`src/rtl/alu_rr_arbiter.sv`:
```
// alu_rr_arbiter: round-robin arbiter sharing one combinational ALU between two requesters.
//   Optional feature macro: ALU_ARB_OVF_STICKY_EN adds ovf_sticky_o.
//   Ports:
//     clk, rst_n (async, active-low)           clock and reset
//     sync_clear_i                             drop in-flight op, back to IDLE, reset RR pointer
//     req_valid_i[1:0] / req_ready_o[1:0]      request handshake, ready one-hot in IDLE only
//     req_op0_i/req_a0_i/req_b0_i              requester 0 opcode and operands
//     req_op1_i/req_a1_i/req_b1_i              requester 1 opcode and operands
//     resp_valid_o / resp_ready_i              response handshake
//     resp_id_o, resp_result_o, resp_onz_o     response owner, result, flags {O,N,Z}
//     alu_op_o, alu_a_o, alu_b_o               registered operands to the ALU
//     alu_result_i, alu_onz_i                  combinational ALU result and flags
//     busy_o                                   high in EXEC or RESP
//     ovf_sticky_o[1:0] (macro only)           per-requester sticky overflow
module alu_rr_arbiter #(
  parameter int N = 8
) (
  input  logic         clk,
  input  logic         rst_n,
  input  logic         sync_clear_i,
  input  logic [1:0]   req_valid_i,
  output logic [1:0]   req_ready_o,
  input  logic [2:0]   req_op0_i,
  input  logic [2:0]   req_op1_i,
  input  logic [N-1:0] req_a0_i,
  input  logic [N-1:0] req_a1_i,
  input  logic [N-1:0] req_b0_i,
  input  logic [N-1:0] req_b1_i,
  output logic         resp_valid_o,
  input  logic         resp_ready_i,
  output logic         resp_id_o,
  output logic [N-1:0] resp_result_o,
  output logic [2:0]   resp_onz_o,
  output logic [2:0]   alu_op_o,
  output logic [N-1:0] alu_a_o,
  output logic [N-1:0] alu_b_o,
  input  logic [N-1:0] alu_result_i,
  input  logic [2:0]   alu_onz_i,
  output logic         busy_o
`ifdef ALU_ARB_OVF_STICKY_EN
  ,
  output logic [1:0]   ovf_sticky_o
`endif
);
  localparam logic [1:0] IDLE = 2'd0, EXEC = 2'd1, RESP = 2'd2;
  logic [1:0]   state_q, state_d;
  logic         rr_last_q, rr_last_d;
  logic [2:0]   op_q, op_d;
  logic [N-1:0] a_q, a_d, b_q, b_d;
  logic         id_q, id_d, rv_q, rv_d;
  logic [N-1:0] res_q, res_d;
  logic [2:0]   onz_q, onz_d;
  logic [1:0]   gnt;
  logic [2:0]   onz_m;
  // A single valid request is granted as-is; a tie goes to the one that was not served last.
  // Gated by rst_n so every output reads zero while reset is held.
  assign gnt = (rst_n && state_q == IDLE && !sync_clear_i) ?
               ((&req_valid_i) ? (rr_last_q ? 2'b01 : 2'b10) : req_valid_i) : 2'b00;
  // Overflow is only meaningful for ADD (000) and SUB (001).
  assign onz_m = {alu_onz_i[2] & ~|op_q[2:1], alu_onz_i[1:0]};
  always_comb begin
    state_d   = state_q;
    rr_last_d = rr_last_q;
    op_d      = op_q;
    a_d       = a_q;
    b_d       = b_q;
    id_d      = id_q;
    rv_d      = rv_q;
    res_d     = res_q;
    onz_d     = onz_q;
    if (sync_clear_i) begin
      state_d   = IDLE;
      rv_d      = 1'b0;
      rr_last_d = 1'b1;
    end else if (state_q == IDLE && |gnt) begin
      state_d = EXEC;
      id_d    = gnt[1];
      op_d    = gnt[1] ? req_op1_i : req_op0_i;
      a_d     = gnt[1] ? req_a1_i : req_a0_i;
      b_d     = gnt[1] ? req_b1_i : req_b0_i;
    end else if (state_q == EXEC) begin
      state_d = RESP;
      res_d   = alu_result_i;
      onz_d   = onz_m;
      rv_d    = 1'b1;
    end else if (state_q == RESP && resp_ready_i) begin
      state_d   = IDLE;
      rv_d      = 1'b0;
      rr_last_d = id_q;
    end
  end
  always_ff @(posedge clk or negedge rst_n) begin
    if (!rst_n) begin
      state_q   <= IDLE;
      rr_last_q <= 1'b1;
      op_q      <= '0;
      a_q       <= '0;
      b_q       <= '0;
      id_q      <= 1'b0;
      rv_q      <= 1'b0;
      res_q     <= '0;
      onz_q     <= '0;
    end else begin
      state_q   <= state_d;
      rr_last_q <= rr_last_d;
      op_q      <= op_d;
      a_q       <= a_d;
      b_q       <= b_d;
      id_q      <= id_d;
      rv_q      <= rv_d;
      res_q     <= res_d;
      onz_q     <= onz_d;
    end
  end
`ifdef ALU_ARB_OVF_STICKY_EN
  logic [1:0] sticky_q, sticky_d;
  assign sticky_d = sync_clear_i ? 2'b00 :
                    (state_q == EXEC && onz_m[2]) ? (sticky_q | (id_q ? 2'b10 : 2'b01)) : sticky_q;
  always_ff @(posedge clk or negedge rst_n) begin
    if (!rst_n) sticky_q <= 2'b00;
    else sticky_q <= sticky_d;
  end
  assign ovf_sticky_o = sticky_q;
`endif
  assign req_ready_o   = gnt;
  assign resp_valid_o  = rv_q;
  assign resp_id_o     = id_q;
  assign resp_result_o = res_q;
  assign resp_onz_o    = onz_q;
  assign alu_op_o      = op_q;
  assign alu_a_o       = a_q;
  assign alu_b_o       = b_q;
  assign busy_o        = state_q != IDLE;
endmodule

```
`config.mk`:
```
export PLATFORM = asap7
export DESIGN_NAME = alu_rr_arbiter
export DESIGN_NICKNAME = d
export VERILOG_FILES = /design/src/rtl/alu_rr_arbiter.sv
export SDC_FILE = /design/constraint.sdc
export NUM_CORES = 1
export LEC_CHECK = 0
export ABC_AREA = 1
export BUFFER_PORTS_ARGS = -buffer_cell BUFx4_ASAP7_75t_R
export CAP_MARGIN = 25
export CORE_UTILIZATION = 45
export CORNER = TC
export CTS_CLUSTER_DIAMETER = 15
export DETAILED_ROUTE_END_ITERATION = 8
export GPL_TIMING_DRIVEN = 0
export PLACE_DENSITY = 0.8
export SLEW_MARGIN = 20
export SYNTH_ARGS = -nofsm -noshare
export SYNTH_HDL_FRONTEND = slang
export SYNTH_SLANG_ARGS = --single-unit
```
`constraint.sdc`:
```
# times in ps, capacitances in fF
create_clock -name clk -period 230 [get_ports clk]
set_clock_uncertainty 15 [all_clocks]
set_input_delay 23 -clock clk [delete_from_list [all_inputs] [get_ports clk]]
set_output_delay 23 -clock clk [all_outputs]
set_load 1 [all_outputs]
```
==> impl_metrics.tcl, run 1 <==
set metrics [dict create \
    design.die.area_um2 103 \
    timing.final.crit_share 1.12 \
    period_needed_ps 258 \
    max_cap_violations 0 \
    reg2reg_depth 7 \
    die_y_um 10.2 \
    final_antenna_net_count 0 \
    hpwl_um 500 \
    grt_pass1_wl_mm 1.25 \
    dieWidth_um 10.2 \
    layout_setup_ws_ps -27.8 \
    grt_usage 0.0957 \
    worst_hold_path.num_cells 4 \
    crit_fanout 2 \
    violations "negative setup slack" \
    power.total_mw 0.909 \
    final_common_cell "BUFx4" \
    clock-sinks 35 \
    num-nets-final 505 \
    reg2reg_to "alu_b_o[0]" \
    holdPathEnd "alu_b_o[7]" \
    outcome "finished, violations left" \
    endpoint_kind "output pin" \
    numCtsBuffers 5 \
    final_cell_mix "BUFx4, BUFx2, INVx1" \
    slew_headroom 0.495 \
    hold_viol 0 \
    p_leak_nw 43.3 \
    reg2reg_from "rr_last_q" \
    rows 29 \
    vias_per_cell 5.47 \
    synth_warnings 1 \
    gp_congestion 0.540 \
    clockBufferDepth 2 \
    drc 0 \
    grt_start_max_net_pins 36 \
    power.density_nw_per_um2 17600 \
    antenna_cells 0 \
    synth_seq_area_share 0.442 \
    synthToLayoutAreaGrowth_pct 71.5 \
    ys_seq_elements 35 \
    gr-total-overflow 0 \
    drive_above_1_share 0.508 \
    setup_viol 24 \
    crit_arrival_ps 220 \
    ff_latch_area_um2 13.3 \
    required_ps 192 \
    initial_core_util 0.473 \
    rsz0062_at_grt "yes" \
    r2r_slack_ps -24 \
    nFillCells 294 \
    synthCells 234 \
    tns_ps -492 \
    slew_viol_final 0 \
    core_um2 63.4 \
    firstDrtPassIters 3 \
    ys_types 20 \
    pin_count 90 \
    setup.worst_path.start_class "flop" \
    cts_tree "done" \
    clock_latency_ps 52 \
    whs_ps 2.69 \
    htree_levels 2 \
    cts-root-buf "BUFx2" \
    netlist_area_um2 30.0 \
    port_buffers 89 \
    vias 2786 \
    ir_drop_mv 4.64 \
    critPathKind "flop to output pin" \
    worstMarginPinSlew_ps 162 \
    min_from "req_b1_i[7]" \
    clk_pin_slew_ps 32 \
    drtIter0Drc 34 \
    hp-class "primary input to flop" \
    max_freq_mhz 3880 \
    multi_input_area_um2 13.5 \
    syn_area_per_cell_um2 0.128 \
    wirelength_um 772 \
    grt_pass1_vias 2782 \
    wire_per_inst_um 1.52 \
]
## synth_stat cells (all sizes together)
| library cell | instances | area [um^2] |
|---|---|---|
| AND2 | 1 | 0.0875 |
| AND3 | 31 | 2.73 |
| AO21 | 15 | 1.31 |
| AOI21 | 21 | 2.45 |
| BUF | 13 | 1.65 |
| DFFASRHQN | 35 | 13.3 |
| INV | 63 | 2.81 |
| NAND2 | 24 | 2.22 |
| NAND3 | 1 | 0.160 |
| NOR2 | 7 | 0.729 |
| OAI21 | 22 | 2.57 |
| TIEHI | 1 | 0.0437 |
## kinds of logic (layout without fill, tap and decap cells)
logic type / count (synthesis) / after routing / synth area share
buf+inv: 76 / 259 / 0.149
simple gates: 64 / 64 / 0.197
compound gates: 58 / 58 / 0.211
flops: 35 / 35 / 0.442
other cells: 1 / 35 / 0.00146
## where the power goes
part           internal, mW  switching, mW  total, mW
sequential            0.279         0.0270      0.306
clock                0.0553         0.0583      0.114
combinational         0.270          0.219      0.489
total                 0.604          0.304      0.909
## layer usage
layer | share of wire | global-route usage | wire length (um) | vias up
M7 | 0 | 0 | 0 | -
M6 | 0 | 0 | 0 | 0
M5 | 0.053 | 0.0353 | 41 | 0
M4 | 0.13 | 0.0467 | 100 | 46
M3 | 0.51 | 0.207 | 391 | 191
M2 | 0.31 | 0.178 | 239 | 1438
M1 | - | - | - | 1111
## sequential cells by signal, indices dropped and copies added (netlist names)
signal	flops
rr_last_q	1
resp_valid_o	1
resp_result_o	8
state_q	2
alu_op_o	3
resp_onz_o	3
alu_b_o	8
resp_id_o	1
alu_a_o	8
## what timing repair did
action	CTS	global route
setup buffers	9	5
gates resized for setup	34	14
hold buffers	69	0
gates cloned	2	2
endpoints found under the setup margin	35	35
endpoints found under the hold margin	66	0
pin swaps	11	7
## worst max-delay path by stage
stage | from | end | slack, ps | cells after the start
3_3_place_gp | rst_n | req_ready_o[0] | -29 | 7
4_1_cts | rr_last_q | req_ready_o[1] | -30 | 6
6_report | state_q[0] | req_ready_o[0] | -28 | 5
5_1_grt | state_q[0] | req_ready_o[0] | -36 | 5
3_5_place_dp | rst_n | req_ready_o[0] | -30 | 7
2_1_floorplan | state_q[1] | state_q[1] | 3 | 6
## through the flow
stage	cell area (um^2)	setup slack, ps	util	cells
finish	51.5	-27.8	0.812	509
detailed placement	42.3	-29.7	0.667	415
global placement	42.3	-29.4	0.667	415
global route	51.5	-35.8	0.812	509
floorplan	31.5	3.09	-	268
CTS	50.6	-29.9	0.797	502
## cell type report
class | instances | area share
plain buffers | 13 | 0.0360
clock buffers | 8 | 0.0153
inverters | 63 | 0.0566
multi-input cells | 122 | 0.262
flip-flops and latches | 35 | 0.258
well taps | 58 | 0.0328
tie cells | 35 | 0.0297
repair buffers | 175 | 0.309
## critical path, stage by stage (launching register included)
cell         delay [ps]
DFFASRHQNx1          69
AND2x2               30
NAND2x2              15
NOR2x1               17
BUFx6f               21
BUFx6f               16
No activity file was read; power rests on OpenSTA's default activity.
==> run 2: changes to the inputs <==
Settings changed: MAX_ROUTING_LAYER set to M5, TNS_END_PERCENT set to 10.
==> run 2 against run 1 <==
Against the previous run: the run still ends with negative setup slack unresolved; global-route usage rose by 3.0 points; non-clock buffer count fell by 1; critical path type unchanged; sequential power barely moved; flip-flop and latch count unchanged; largest cell class unchanged.
==> impl_metrics.tcl, run 2 (synthesis gave the netlist of run 1 again) <==
set metrics [dict create \
    timing.final.crit_share 1.13 \
    drtIter0Drc 35 \
    grt_start_max_net_pins 36 \
    dp.cells 415 \
    cpMostUsedCell "BUFx6f" \
    critical-path-max-stage-delay_ps 69 \
    die_y_um 10.2 \
    finalNonFillerCells 508 \
    max_freq_mhz 3850 \
    drive_above_1_share 0.467 \
    ir_drop_mv 4.55 \
    clock-sinks 35 \
    hold_viol 0 \
    crit_arrival_ps 222 \
    antenna_cells 0 \
    grt_pass1_vias 2768 \
    drc 0 \
    outcome "finished, violations left" \
    crit_chain "AND2x2 -> NAND2x2 -> NOR2x1 -> BUFx6f -> BUFx6f" \
    initial_core_util 0.473 \
    design.die.area_um2 103 \
    tns_ps -474 \
    gr-total-overflow 0 \
    clk_pin_slew_ps 33 \
    wire_per_inst_um 1.54 \
    hpwl_um 500 \
    critPathKind "flop to output pin" \
    final_antenna_net_count 0 \
    path_buf_inv 2 \
    postPlaceCellArea_um2 42.3 \
    pre_cts_ws_ps -29.8 \
    num-nets-final 504 \
    hp-class "primary input to flop" \
    path_delay_family "flip-flops" \
    required_ps 192 \
    cp_slowest_cell "DFFASRHQNx1" \
    core_um2 63.4 \
    setup_viol 24 \
    slew_headroom 0.500 \
    endpoint_kind "output pin" \
    final_common_cell "BUFx4" \
    grt_usage 0.125 \
    rsz0062_at_grt "yes" \
    clockBufferDepth 2 \
    rows 29 \
    htree_levels 2 \
    setup.worst_path.start_class "flop" \
    power.density_nw_per_um2 17400 \
    power.total_mw 0.877 \
    dieWidth_um 10.2 \
    firstDrtPassIters 3 \
    max_cap_violations 0 \
    violations "negative setup slack" \
    period_needed_ps 260 \
    layout_setup_ws_ps -29.6 \
    cts_tree "done" \
    gp_congestion 0.546 \
    clock_latency_ps 52 \
    pin_count 90 \
    wirelength_um 784 \
    final_cell_mix "BUFx4, BUFx2, INVx1" \
    cts-root-buf "BUFx2" \
    crit_fanout 2 \
    grt_pass1_wl_mm 1.25 \
    vias 2766 \
    slew_viol_final 0 \
    p_leak_nw 41.7 \
    worstMarginPinSlew_ps 160 \
    stdcell_area_um2 50.3 \
    vias_per_cell 5.44 \
    port_buffers 89 \
    synthToLayoutAreaGrowth_pct 67.5 \
    numCtsBuffers 5 \
]
-- run 2: per-stage QoR --
stage	utilization	hold WS, ps
after floorplan	-	-18.7
after global placement	0.667	28.3
after detailed placement	0.667	29.0
after CTS	0.781	0.0738
after global routing	0.793	1.02
final	0.793	1.26
-- run 2: path summary, 6_finish.rpt --
kind / start / to / slack (ps) / cells past startpoint
worst max-delay path: state_q[0] / req_ready_o[0] / -30 / 5
worst min-delay path: req_b1_i[7] / alu_b_o[7] / 1 / 4
worst max register to register: state_q[0] / alu_op_o[1] / -23 / 7
worst min register to register: resp_id_o / rr_last_q / 52 / 2
max in group asynchronous: rst_n / rr_last_q / 118 / 2
min in group asynchronous: rst_n / alu_b_o[7] / 5 / 2
-- run 2: cell type report --
| class | count | area (um^2) |
|---|---|---|
| Timing Repair Buffer | 174 | 15.7 |
| Sequential cell | 35 | 13.3 |
| Fill cell | 307 | 13.1 |
| Multi-Input combinational cell | 122 | 12.6 |
| Inverter | 63 | 2.84 |
| Buffer | 13 | 1.85 |
| Tap cell | 58 | 1.69 |
| Tie cell | 35 | 1.53 |
| Clock buffer | 8 | 0.787 |
-- run 2: routing by layer --
layer	GRT usage	up-vias	wire length (um)	part of all wire
M7	-	-	0	0
M6	-	0	0	0
M5	0.0369	0	45	0.057
M4	0.0459	50	91	0.12
M3	0.208	191	400	0.51
M2	0.178	1416	247	0.32
M1	-	1109	-	-
-- run 2: report_power, final --
part           total [mW]  internal, mW  switching, mW
combinational       0.456         0.253          0.203
clock               0.116        0.0553         0.0603
sequential          0.306         0.279         0.0269
total               0.877         0.587          0.290
-- run 2: tightest hold or removal path, stage by stage --
cell	delay (ps)
BUFx4	22
INVx1	8
AND3x1	25
OAI21x1	10
-- run 2: what timing repair did --
| action | 4_1_cts | 5_1_grt |
|---|---|---|
| cloned | 2 | 1 |
| hold buffers | 68 | 2 |
| resized for setup | 17 | 4 |
| endpoints found under the setup margin | 35 | 35 |
| setup buffers | 9 | 5 |
| pin swaps | 11 | 7 |
| endpoints found under the hold margin | 66 | 2 |
==> run 3: changes to the inputs <==
Settings changed: HOLD_SLACK_MARGIN set to 6.0.
==> run 3 against run 2 <==
Against the previous run: the flow still finishes with violations (negative setup slack); sequential power about the same; critical path depth unchanged; largest cell class unchanged; global-route usage down 0.084 points; power down 0.31%.
==> impl_metrics.tcl, run 3 (synthesis gave the netlist of run 1 again) <==
set metrics [dict create \
    required_ps 192 \
    initial_core_util 0.473 \
    m2Wirelength_um 240 \
    slew_headroom 0.497 \
    crit_chain "AND2x2 -> NAND2x2 -> NOR2x1 -> BUFx6f -> BUFx6f" \
    tns_ps -476 \
    power.density_nw_per_um2 17300 \
    rows 29 \
    slew_viol_final 0 \
    endpoint_kind "output pin" \
    vias_per_cell 5.38 \
    gr-total-overflow 0 \
    num-nets-final 507 \
    final_common_cell "BUFx4" \
    p_leak_nw 41.6 \
    layout_setup_ws_ps -28.3 \
    outcome "finished, violations left" \
    routed-wl-m3_um 390 \
    critPathKind "flop to output pin" \
    violations "negative setup slack" \
    critical-path-max-stage-delay_ps 69 \
    clock-sinks 35 \
    clock_latency_ps 52 \
    postPlaceCellArea_um2 42.3 \
    hold_viol 0 \
    numCtsBuffers 5 \
    hp-class "primary input to async pin" \
    setup.worst_path.start_class "flop" \
    worstMarginPinSlew_ps 161 \
    setup_viol 25 \
    grt_pass1_wl_mm 1.25 \
    die_y_um 10.2 \
    grt_pass1_vias 2791 \
    clockBufferDepth 2 \
    cts_tree "done" \
    dieWidth_um 10.2 \
    wirelength_um 765 \
    drtIter0Drc 31 \
    design.die.area_um2 103 \
    hpwl_um 500 \
    cts-root-buf "BUFx2" \
    gp_congestion 0.546 \
    final_cell_mix "BUFx4, BUFx2, INVx1" \
    rsz0062_at_grt "yes" \
    pin_count 90 \
    crit_fanout 2 \
    grt_usage 0.125 \
    clk_pin_slew_ps 33 \
    timing.final.crit_share 1.12 \
    grt_start_max_net_pins 36 \
    htree_levels 2 \
    core_um2 63.4 \
    firstDrtPassIters 3 \
    wire_per_inst_um 1.50 \
    port_buffers 89 \
    max_freq_mhz 3870 \
    crit_arrival_ps 220 \
    drc 0 \
    ir_drop_mv 4.50 \
    period_needed_ps 258 \
    cpMostUsedCell "BUFx6f" \
    vias 2748 \
    wl_m4_um 87 \
    synthToLayoutAreaGrowth_pct 68.0 \
    final_antenna_net_count 0 \
    stdcell_area_um2 50.4 \
    max_cap_violations 0 \
    drive_above_1_share 0.472 \
    reg2reg_depth 7 \
    antenna_cells 0 \
    cp_slowest_cell "DFFASRHQNx1" \
]
==> run 3: final cells by class <==
class / instances / area (um^2)
repair buffers: 177 / 15.9
flip-flops and latches: 35 / 13.3
fillers: 301 / 13.0
multi-input cells: 122 / 12.6
inverters: 63 / 2.86
plain buffers: 13 / 1.85
well taps: 58 / 1.69
tie cells: 35 / 1.53
clock buffers: 8 / 0.787
==> run 3: metrics by stage <==
stage / total power, mW / hold WS [ps] / util / instances / setup slack (ps)
4_1_cts: 0.869 / 7.01 / 0.786 / 505 / -30.0
3_3_place_gp: 0.717 / 28.3 / 0.667 / 415 / -29.5
5_1_grt: 0.907 / 6.12 / 0.795 / 511 / -35.9
3_5_place_dp: 0.720 / 29.0 / 0.667 / 415 / -29.8
2_1_floorplan: 0.536 / -18.7 / - / 268 / 3.09
6_report: 0.874 / 5.40 / 0.795 / 511 / -28.3
==> run 3: worst max-delay path: cells and delay by family, from the launching register on <==
family / cells / cell delay, ps
DFF: 1 / 69
and+or+nand+nor: 3 / 62
buffers and inverters: 2 / 36
==> run 3: power breakdown <==
group          total [mW]  switching [mW]  internal [mW]
sequential          0.306          0.0272          0.279
combinational       0.454           0.202          0.251
clock               0.115          0.0594         0.0553
==> run 3: final timing paths <==
path / to / from / slack (ps)
min: alu_b_o[7] / rst_n / 5
max: req_ready_o[0] / state_q[0] / -28
min in group clk: rr_last_q / resp_ready_i / 8
max in group asynchronous: rr_last_q / rst_n / 118
min reg2reg: rr_last_q / resp_id_o / 51
max reg2reg: alu_b_o[4] / rr_last_q / -23
==> run 3: per-layer routing <==
| layer | vias to the layer above | part of all wire | GRT usage |
|---|---|---|---|
| M1 | 1115 | - | - |
| M2 | 1405 | 0.31 | 0.181 |
| M3 | 180 | 0.51 | 0.206 |
| M4 | 48 | 0.11 | 0.0423 |
| M5 | 0 | 0.061 | 0.0361 |
| M6 | 0 | 0 | - |
| M7 | - | 0 | - |
==> run 3: timing repair <==
item                                   CTS  global route
resized for setup                       17             4
gates cloned                             2             0
endpoints found under the hold margin   66             5
setup endpoints to repair               35            35
setup buffers                            9             1
pin swaps                               11             6
hold buffers                            72             5
